[config.mk]
export PLATFORM = ihp-sg13g2
export DESIGN_NAME = lc4_divider_seq
export DESIGN_NICKNAME = d
export VERILOG_FILES = /design/src/rtl/lc4_div_pkg.sv /design/src/rtl/lc4_divider_one_iter.sv /design/src/rtl/lc4_divider_seq.sv
export SDC_FILE = /design/constraint.sdc
export NUM_CORES = 1
export LEC_CHECK = 0
export BUFFER_PORTS_ARGS = -buffer_cell sg13g2_buf_4
export CAP_MARGIN = 20
export CORE_MARGIN = 25
export CORE_UTILIZATION = 60
export CTS_BUF_LIST = sg13g2_buf_4
export DETAILED_ROUTE_END_ITERATION = 10
export GPL_TIMING_DRIVEN = 0
export PLACE_DENSITY_LB_ADDON = 0.12
export SYNTH_ARGS = -nofsm -noshare
export SYNTH_HDL_FRONTEND = slang
export SYNTH_HIERARCHICAL = 1
export SYNTH_SLANG_ARGS = --single-unit
[constraint.sdc]
create_clock -name clk -period 2.1 [get_ports clk]
set_clock_uncertainty 0.15 [all_clocks]
set_input_delay 0.42 -clock clk [delete_from_list [all_inputs] [get_ports clk]]
set_output_delay 0.42 -clock clk [all_outputs]
set_load 0.02 [all_outputs]
[src/rtl/lc4_div_pkg.sv]
// Shared types and constants for the LC4 sequential divider.
// Holds the controller state encoding and the divide-by-zero result values.
package lc4_div_pkg;

  localparam int LC4_WIDTH     = 16;
  localparam int LC4_DIV_CNT_W = 5;

  // LC4 defines x/0 as quotient 0, remainder 0.
  localparam logic [LC4_WIDTH-1:0] LC4_DIV0_QUOTIENT  = '0;
  localparam logic [LC4_WIDTH-1:0] LC4_DIV0_REMAINDER = '0;

  typedef enum logic [1:0] {
    IDLE = 2'd0,
    RUN  = 2'd1,
    DONE = 2'd2
  } divState_t;

endpackage

[src/rtl/lc4_divider_one_iter.sv]
// One restoring-division step: shift the next dividend bit into the partial
// remainder, subtract the divisor if it fits, and shift the outcome into the quotient.
module lc4_divider_one_iter #(
  parameter int WIDTH = 16
) (
  input  logic [WIDTH-1:0] dividend,
  input  logic [WIDTH-1:0] remainder,
  input  logic [WIDTH-1:0] quotient,
  input  logic [WIDTH-1:0] divisor,
  output logic [WIDTH-1:0] nextDividend,
  output logic [WIDTH-1:0] nextRemainder,
  output logic [WIDTH-1:0] nextQuotient
);

  logic [WIDTH:0] shifted;
  logic [WIDTH:0] diff;
  logic           fits;

  // Kept one bit wider so a remainder with its MSB set still compares correctly.
  assign shifted = {remainder, dividend[WIDTH-1]};
  assign diff    = shifted - {1'b0, divisor};
  assign fits    = (shifted >= {1'b0, divisor});

  assign nextRemainder = fits ? diff[WIDTH-1:0] : shifted[WIDTH-1:0];
  assign nextQuotient  = {quotient[WIDTH-2:0], fits};
  assign nextDividend  = {dividend[WIDTH-2:0], 1'b0};

endmodule

[src/rtl/lc4_divider_seq.sv]
// Iterative unsigned divider for the LC4 execute stage: one restoring step per
// clock behind a start/valid handshake, with abort and divide-by-zero handling.
module lc4_divider_seq
  import lc4_div_pkg::*;
#(
  parameter int WIDTH = LC4_WIDTH,
  parameter int CNT_W = LC4_DIV_CNT_W
) (
  input  logic             clk,
  input  logic             rst_n,
  input  logic             i_start,
  input  logic             i_abort,
  input  logic [WIDTH-1:0] i_dividend,
  input  logic [WIDTH-1:0] i_divisor,
  output logic             o_busy,
  output logic             o_valid,
  output logic [WIDTH-1:0] o_quotient,
  output logic [WIDTH-1:0] o_remainder
);

  divState_t        state;
  divState_t        stateNext;
  logic [CNT_W-1:0] iterCnt;
  logic [WIDTH-1:0] dividendReg;
  logic [WIDTH-1:0] divisorReg;
  logic [WIDTH-1:0] remReg;
  logic [WIDTH-1:0] quoReg;
  logic [WIDTH-1:0] stepDividend;
  logic [WIDTH-1:0] stepRemainder;
  logic [WIDTH-1:0] stepQuotient;
  logic             accept;
  logic             divByZero;
  logic             lastIter;

  assign accept    = (state != RUN) && i_start && !i_abort;
  assign divByZero = (i_divisor == '0);
  assign lastIter  = (iterCnt == CNT_W'(WIDTH - 1));

  lc4_divider_one_iter #(.WIDTH(WIDTH)) u_step (
    .dividend      (dividendReg),
    .remainder     (remReg),
    .quotient      (quoReg),
    .divisor       (divisorReg),
    .nextDividend  (stepDividend),
    .nextRemainder (stepRemainder),
    .nextQuotient  (stepQuotient)
  );

  always_ff @(posedge clk or negedge rst_n) begin
    if (!rst_n) begin
      state <= IDLE;
    end else begin
      state <= stateNext;
    end
  end

  always_comb begin
    stateNext = state;
    case (state)
      IDLE, DONE: begin
        if (accept) begin
          stateNext = divByZero ? DONE : RUN;
        end else begin
          stateNext = IDLE;
        end
      end
      RUN: begin
        if (i_abort) begin
          stateNext = IDLE;
        end else if (lastIter) begin
          stateNext = DONE;
        end
      end
      default: stateNext = IDLE;
    endcase
  end

  always_ff @(posedge clk or negedge rst_n) begin
    if (!rst_n) begin
      iterCnt     <= '0;
      dividendReg <= '0;
      divisorReg  <= '0;
      remReg      <= '0;
      quoReg      <= '0;
      o_quotient  <= '0;
      o_remainder <= '0;
    end else if (accept) begin
      iterCnt     <= '0;
      dividendReg <= i_dividend;
      divisorReg  <= i_divisor;
      remReg      <= '0;
      quoReg      <= '0;
      if (divByZero) begin
        o_quotient  <= WIDTH'(LC4_DIV0_QUOTIENT);
        o_remainder <= WIDTH'(LC4_DIV0_REMAINDER);
      end
    end else if (state == RUN && !i_abort) begin
      iterCnt     <= iterCnt + CNT_W'(1);
      dividendReg <= stepDividend;
      remReg      <= stepRemainder;
      quoReg      <= stepQuotient;
      if (lastIter) begin
        o_quotient  <= stepQuotient;
        o_remainder <= stepRemainder;
      end
    end
  end

  // DONE lasts exactly one cycle per completed result, so it doubles as the valid pulse.
  assign o_busy  = (state == RUN);
  assign o_valid = (state == DONE);

endmodule

==> results.yml, run 1 <==
sta:
  worst_slack_ns: -0.157
  worstMarginPinSlew_ns: 0.313
  rsz0062_at_grt: "yes"
  finalCritPeriodShare: 1.07
  holdWs_ns: 0.146
  slew-limit-headroom: 0.875
  slew_viol_final: 0
  drv_fanout: 1
  min_period_ns: 2.26
  hold_viol: 0
  fmax_mhz: 443
  setup_violations: 25
cts:
  cts_root_buffer: "buf_4"
  numCtsBuffers: 17
  clock_sinks: 102
  cts_tree: "done"
  worstSkewPairLatency_ns: 0.30
  cts_buffer_depth: 2
  htree_num_levels: 4
  clkSlewWorstSetupHoldPaths_ns: 0.06
yosys:
  yosys_warnings: 4
  syn_avg_cell_area_um2: 16.3
  netlist_area_mm2: 0.0100
  synth_fp_nets: 653
  postSynthCellCount: 617
power:
  power_density_mw_per_mm2: 358
  leakage_nw: 336
  ir_drop_v: 0.00716
grt:
  grt_pass1_vias: 4960
  grt_pass1_wl_um: 33900
  antenna_found_initial: 0
  grt_overflow: 0
  grt_max_degree: 17
  track_usage: 0.0935
finish:
  finalNetCount: 810
  final_cells: 782
  syn2layout_area_growth_pct: 20.2
  diodes: 0
  drive_gt1_frac: 0.203
  fill_cells: 689
floorplan:
  initial_core_util: 0.626
  dieArea_mm2: 0.0322
  die_h_um: 179
  row_count: 33
  taps: 0
  die_w_um: 179
  coreArea_mm2: 0.0160
  ios: 70
detailed_routing:
  post_drt_via_cell_ratio: 6.28
  first_iter_violations: 373
  ant_nets: 0
  via_count: 4910
  wirelength_um: 21700
  drt-pass1-iter-count: 4
  drc: 0
  wl_per_cell_um: 27.7
min_path:
  hp-class: "flip-flop to flip-flop"
setup_path:
  max_stage_delay_ns: 0.21
  path_max_fanout: 8
  critPathSlowestCell: "dfrbpq_2"
  path_class: "flip-flop to flip-flop"
  path_cells: "nor2b_2 -> a221oi_1 -> nand4_1 -> buf_2 -> nand4_1 -> buf_2 -> and3_1 -> o21ai_1 -> a22oi_1 -> buf_8 -> buf_16 -> buf_16 -> nand2_2 -> xnor2_1 -> buf_1 -> nand2_2 -> o21ai_1"
  end_kind: "flip-flop"
  critPathRequiredTime_ns: 2.12
  arrival_ns: 2.27
  start_kind: "flip-flop"
run:
  drv_cap: 0
placed_design:
  dp_hpwl_um: 16700
  port_buffers: 69
  routabilityCongestion: 0.486
  dpl.cell_count: 733
status:
  status: "finished, violations left"
  violations: "max-fanout violations, negative setup slack"
==> final cells by class <==
class / count / area, um2 / share of cell area
multi-input cells: 397 / 4110 / 0.340
plain buffers: 63 / 715 / 0.0592
clock buffers: 17 / 247 / 0.0204
repair buffers: 140 / 1650 / 0.137
clock inverters: 10 / 54.4 / 0.00451
flip-flops and latches: 102 / 5010 / 0.415
inverters: 52 / 285 / 0.0236
tie cells: 1 / 7.26 / 0.000601
==> placed cells by master, fill, tap and decap left out, types with 2 or more instances in the layout <==
master	instances
buf_4	91
a221oi_1	4
nand2_1	76
and2_1	4
or2_1	3
a21oi_1	41
a21o_1	2
nor3_1	8
nand2_2	14
buf_2	15
o21ai_1	59
buf_8	13
and3_1	3
mux2_1	26
nand2b_1	16
a22oi_1	15
inv_1	61
nand4_1	7
dfrbpq_2	7
a21oi_2	2
xnor2_1	32
dfrbpq_1	95
buf_16	3
nor2b_2	3
buf_1	98
nor2_1	16
nor4_2	6
nand3_1	32
nor2b_1	13
nor4_1	4
nand3b_1	4
==> timing repair <==
action	CTS	global route
hold buffers	0	0
setup endpoints to repair	34	40
setup buffers	19	10
cloned	0	0
pin swaps	16	27
resized for setup	20	13
==> worst paths after layout <==
check                                     from        endpoint  slack, ns  cells after the start
worst max-delay path             divisorReg[1]       remReg[9]      -0.16                     17
worst min-delay path            o_quotient[14]  o_quotient[14]       0.15                      2
worst max register to register   divisorReg[1]       remReg[9]      -0.16                     17
worst min register to register  o_quotient[14]  o_quotient[14]       0.15                      2
max in group asynchronous                rst_n      quoReg[14]       0.82                      4
min in group asynchronous                rst_n       quoReg[8]       0.29                      2
==> registers in the layout, indices dropped and copies added (netlist names) <==
name,cells
dividendReg,16
divisorReg,16
o_quotient,16
o_remainder,16
remReg,16
quoReg,15
iterCnt,5
state,2
==> power by group <==
| part | internal [mW] | switching, mW |
|---|---|---|
| sequential | 2.83 | 0.100 |
| clock | 0.311 | 0.449 |
| combinational | 0.326 | 0.313 |
| total | 3.46 | 0.862 |
==> routing by layer <==
| layer | vias to the layer above | share of wire | wire [um] | GRT usage |
|---|---|---|---|---|
| Metal5 | - | 0.000046 | 1 | 0 |
| Metal1 | 2439 | - | - | - |
| Metal3 | 165 | 0.41 | 8860 | 0.137 |
| Metal2 | 2304 | 0.54 | 11700 | 0.247 |
| Metal4 | 2 | 0.051 | 1100 | 0.00312 |
==> critical path, delay by kind of cell (launching register included) <==
kind,cells,cell delay (ns)
AO/OA/AOI/OAI,4,0.44
flip-flops,1,0.21
AND/OR/NAND/NOR,6,0.56
buffers and inverters,6,0.61
XOR/XNOR,1,0.13
==> metrics by stage <==
stage	cell area [um2]	util	total power, mW	setup slack, ns	TNS [ns]
floorplan	10000	-	3.33	0.179	0
global placement	11000	0.689	3.48	-0.206	-3.80
detailed placement	11400	0.710	3.53	-0.594	-11.08
CTS	11900	0.742	4.30	-0.0210	-0.0653
global route	12100	0.752	4.48	-0.278	-5.92
finish	12100	0.752	4.33	-0.157	-1.89
Power figures use the tool's default switching activity.
==> run 2, diff against run 1 <==
--- a/config.mk
+++ b/config.mk
@@ -5,10 +5,11 @@
 export SDC_FILE = /design/constraint.sdc
 export NUM_CORES = 1
 export LEC_CHECK = 0
+export ABC_AREA = 1
 export BUFFER_PORTS_ARGS = -buffer_cell sg13g2_buf_4
 export CAP_MARGIN = 20
 export CORE_MARGIN = 25
-export CORE_UTILIZATION = 60
+export CORE_UTILIZATION = 59
 export CTS_BUF_LIST = sg13g2_buf_4
 export DETAILED_ROUTE_END_ITERATION = 10
 export GPL_TIMING_DRIVEN = 0
==> results.yml, run 2 <==
grt:
  track_usage: 0.0975
  grt_pass1_wl_um: 35000
  grt_max_degree: 17
  grt_pass1_vias: 5220
  grt_overflow: 0
  antenna_found_initial: 0
power:
  ir_drop_v: 0.0169
  leakage_nw: 324
  power_density_mw_per_mm2: 554
cts:
  cts_root_buffer: "buf_4"
  numCtsBuffers: 17
  cts_buffer_depth: 2
  htree_num_levels: 4
  clkSlewWorstSetupHoldPaths_ns: 0.05
  worstSkewPairLatency_ns: 0.30
  clock_sinks: 102
  cts_tree: "done"
sta:
  hold_viol: 0
  worst_slack_ns: -0.356
  rsz0062_at_grt: "yes"
  drv_fanout: 1
  fmax_mhz: 407
  slew-limit-headroom: 0.888
  min_period_ns: 2.46
  finalCritPeriodShare: 1.17
  setup_violations: 34
  slew_viol_final: 0
  worstMarginPinSlew_ns: 0.281
floorplan:
  initial_core_util: 0.604
  die_w_um: 177
  taps: 0
  coreArea_mm2: 0.0158
  row_count: 33
  die_h_um: 177
  dieArea_mm2: 0.0314
  ios: 70
detailed_routing:
  dr_wl_metal4_um: 2320
  metal3_length_um: 9000
  first_iter_violations: 481
  top_layer: "Metal5"
  wl_per_cell_um: 26.4
  drc: 0
  drt-metal2-wl_um: 11500
  via_count: 5218
  post_drt_via_cell_ratio: 6.03
  drt-pass1-iter-count: 4
  wirelength_um: 22800
  ant_nets: 0
placed_design:
  dp_hpwl_um: 14700
  routabilityCongestion: 0.486
  pre_cts_slack_ns: -0.654
  port_buffers: 69
  place_area_mm2: 0.0109
setup_path:
  path_max_fanout: 5
  end_kind: "flip-flop"
  path_class: "flip-flop to flip-flop"
  arrival_ns: 2.47
  start_kind: "flip-flop"
  critPathRequiredTime_ns: 2.11
finish:
  fin_area_mm2: 0.0123
  multi_input_area_mm2: 0.00366
  finalNetCount: 894
  register_area_mm2: 0.00500
  drive_gt1_frac: 0.191
  final_cell_mix: "buf_1 (175), nand2_1 (115), dfrbpq_1 (98)"
  fill_cells: 604
  final_common_cell: "buf_1"
  diodes: 0
  syn2layout_area_growth_pct: 28.7
yosys:
  syn_avg_cell_area_um2: 15.2
  yosys_warnings: 4
  netlist_area_mm2: 0.00955
  postSynthCellCount: 627
  synth_fp_nets: 663
run:
  drv_cap: 0
min_path:
  hp-class: "flip-flop to flip-flop"
status:
  status: "finished, violations left"
  violations: "max-fanout violations, negative setup slack"
run 2: routing by layer:
| layer | GRT usage | up-vias |
|---|---|---|
| Metal5 | 0 | - |
| Metal4 | 0.0136 | 7 |
| Metal3 | 0.138 | 312 |
| Metal2 | 0.253 | 2389 |
| Metal1 | - | 2510 |
run 2: timing repair:
| item | CTS | global route |
|---|---|---|
| setup buffers | 162 | 13 |
| pin swaps | 25 | 26 |
| resized for setup | 28 | 28 |
| setup endpoints to repair | 34 | 34 |
| gates cloned | 0 | 0 |
| hold buffers | 0 | 0 |
run 2: worst max-delay path: stages (launching register included):
cell and delay [ns]:
dfrbpq_2 0.20, inv_2 0.04, nor2_2 0.04, o21ai_1 0.13, nand2_1 0.10, nand2_2 0.06
nand2_2 0.05, nand3_1 0.06, nand3_1 0.15, nand2_2 0.06, nand3_1 0.14, nand2_2 0.06
nand3_1 0.10, nand2_2 0.05, nand2_2 0.05, nand2_2 0.04, nand2_2 0.05, nand2_2 0.04
nand2_2 0.06, nand2_2 0.06, buf_8 0.09, buf_16 0.07, buf_2 0.08, nand3_1 0.09
o21ai_1 0.11, nand2_1 0.11, o21ai_1 0.06
run 2: cell type report:
class,count,share of cell area
buffer,59,0.0439
clock buffer,17,0.0201
clock inverter,10,0.00443
inverter,76,0.0347
multi-input combinational,388,0.298
sequential,102,0.407
tie,1,0.000591
timing repair buffer,213,0.191
run 2: worst paths after layout:
| check | slack [ns] | cells past startpoint | to | startpoint |
|---|---|---|---|---|
| setup / recovery | -0.36 | 26 | remReg[8] | divisorReg[0] |
| hold / removal | 0.15 | 2 | o_quotient[10] | o_quotient[10] |
| setup reg to reg | -0.36 | 26 | remReg[8] | divisorReg[0] |
| hold reg to reg | 0.15 | 2 | o_quotient[10] | o_quotient[10] |
| max in group asynchronous | 0.76 | 5 | o_quotient[12] | rst_n |
| min in group asynchronous | 0.31 | 2 | remReg[8] | rst_n |
run 2: report_power, final:
group	total [mW]	internal, mW	switching (mW)
clock network	0.753	0.311	0.442
logic	2.88	1.53	1.35
registers	3.17	3.02	0.157
total	6.80	4.86	1.94
run 2: metrics by stage:
stage / hold WS, ns / util / power, mW / cells / setup TNS [ns]
2_1_floorplan: 0.125 / - / 4.34 / 627 / 0
3_3_place_gp: 0.132 / 0.668 / 4.63 / 696 / -0.365
3_5_place_dp: 0.136 / 0.688 / 4.74 / 740 / -14.35
4_1_cts: 0.150 / 0.772 / 6.33 / 877 / -2.33
5_1_grt: 0.135 / 0.777 / 7.10 / 866 / -12.19
6_report: 0.146 / 0.777 / 6.80 / 866 / -7.75
==> run 3, diff against run 2 <==
--- a/config.mk
+++ b/config.mk
@@ -14,6 +14,7 @@
 export DETAILED_ROUTE_END_ITERATION = 10
 export GPL_TIMING_DRIVEN = 0
 export PLACE_DENSITY_LB_ADDON = 0.12
+export REMOVE_ABC_BUFFERS = 1
 export SYNTH_ARGS = -nofsm -noshare
 export SYNTH_HDL_FRONTEND = slang
 export SYNTH_HIERARCHICAL = 1
==> results.yml, run 3 (synthesis results as in run 2) <==
placed_design:
  dpl.cell_count: 698
  routabilityCongestion: 0.500
  pre_cts_slack_ns: -0.583
  port_buffers: 69
  dp_hpwl_um: 14200
sta:
  hold_viol: 0
  min_period_ns: 2.35
  slew_viol_final: 0
  drv_fanout: 1
  setup_violations: 33
  finalCritPeriodShare: 1.12
  holdWs_ns: 0.147
  worstMarginPinSlew_ns: 0.253
  worst_slack_ns: -0.245
  slew-limit-headroom: 0.899
  fmax_mhz: 426
  rsz0062_at_grt: "yes"
finish:
  final_common_cell: "nand2_1"
  finalNetCount: 822
  final_core_util: 0.729
  syn2layout_area_growth_pct: 20.6
  final_cells: 794
  drive_gt1_frac: 0.186
  diodes: 0
  final_cell_mix: "nand2_1 (120), buf_1 (115), dfrbpq_1 (98)"
cts:
  worstSkewPairLatency_ns: 0.30
  cts_buffer_depth: 2
  cts_hold_buf: 0
  cts_root_buffer: "buf_4"
  numCtsBuffers: 17
  clock_sinks: 102
  htree_num_levels: 4
  cts_tree: "done"
  clkSlewWorstSetupHoldPaths_ns: 0.05
setup_path:
  path_class: "flip-flop to flip-flop"
  cpMostUsedCell: "nand2_2"
  crit_cells: 26
  crit_family: "simple AND/OR/NAND/NOR gates"
  crit_buf_inv: 4
  max_stage_delay_ns: 0.20
  critPathSlowestCell: "dfrbpq_2"
  reg2reg_depth: 26
  end_kind: "flip-flop"
  arrival_ns: 2.37
  path_max_fanout: 7
  start_kind: "flip-flop"
  critPathRequiredTime_ns: 2.13
detailed_routing:
  post_drt_via_cell_ratio: 5.89
  drt-pass1-iter-count: 4
  wl_per_cell_um: 25.2
  ant_nets: 0
  drc: 0
  via_count: 4676
  wirelength_um: 20000
  first_iter_violations: 417
floorplan:
  die_h_um: 177
  coreArea_mm2: 0.0158
  taps: 0
  die_w_um: 177
  dieArea_mm2: 0.0314
  row_count: 33
  ios: 70
  initial_core_util: 0.604
min_path:
  hp-class: "flip-flop to flip-flop"
  min_path_cells: 2
status:
  violations: "max-fanout violations, negative setup slack"
  status: "finished, violations left"
grt:
  antenna_found_initial: 0
  grt_overflow: 0
  grt_pass1_vias: 4649
  track_usage: 0.0863
  grt_max_degree: 17
  grt_pass1_wl_um: 31000
run:
  drv_cap: 0
power:
  ir_drop_v: 0.0139
  total_power_mw: 6.09
  power_density_mw_per_mm2: 529
  leakage_nw: 340
## run 3: metal layers
metal | track usage | vias up | wire, um
Metal5 | 0 | - | 0
Metal4 | 0.00458 | 0 | 1150
Metal3 | 0.130 | 176 | 8350
Metal2 | 0.221 | 2129 | 10500
Metal1 | - | 2371 | -
## run 3: report_power, final
group / internal, mW / total (mW) / switching, mW
Sequential: 3.02 / 3.17 / 0.152
Combinational: 1.10 / 2.18 / 1.08
Clock: 0.311 / 0.743 / 0.432
Total: 4.43 / 6.09 / 1.66
## run 3: repair_timing
item / in CTS / in global routing
pin swaps: 15 / 10
setup buffers: 60 / 19
gates resized for setup: 33 / 17
endpoints found under the hold margin: 0 / 0
setup endpoints to repair: 48 / 47
## run 3: through the flow
stage               cell area, um2  setup TNS (ns)
floorplan                     9000          -33.57
finish                       11500           -5.17
global route                 11500          -10.25
detailed placement           10500          -19.82
CTS                          11300           -1.31
global placement             10000         -107.71
## run 3: cell type report
type                            count  area, um2
Sequential cell                   102       5000
Clock inverter                     10       54.4
Fill cell                         726       4290
Clock buffer                       17        247
Tie cell                            1       7.26
Multi-Input combinational cell    388       3640
Inverter                           76        426
Timing Repair Buffer              200       2140
## run 3: worst paths after layout
| path | start | endpoint | slack (ns) |
|---|---|---|---|
| max in group asynchronous | rst_n | divisorReg[13] | 0.92 |
| min in group asynchronous | rst_n | quoReg[9] | 0.45 |
| worst min register to register | o_quotient[13] | o_quotient[13] | 0.15 |
| worst min-delay path | o_quotient[13] | o_quotient[13] | 0.15 |
| worst max-delay path | divisorReg[1] | o_remainder[10] | -0.25 |
| worst max register to register | divisorReg[1] | o_remainder[10] | -0.25 |
## run 3: worst register-to-register path, stage by stage, from the launching register on
cell and delay (ns):
dfrbpq_2 0.20, inv_2 0.04, nand2_1 0.08, o21ai_1 0.08, nand2_1 0.09, nand2_2 0.06
nand2_2 0.06, nand3_1 0.10, nand3_1 0.13, nand2_2 0.06, nand3_1 0.12, nand2_2 0.06
nand3_1 0.09, nand2_2 0.06, nand2_2 0.05, nand2_2 0.04, nand2_2 0.06, nand2_2 0.05
nand2_2 0.05, nand2_2 0.07, buf_8 0.10, buf_16 0.07, nand3_1 0.10, o21ai_1 0.09
buf_1 0.10, nand2_1 0.05, nand2_1 0.03
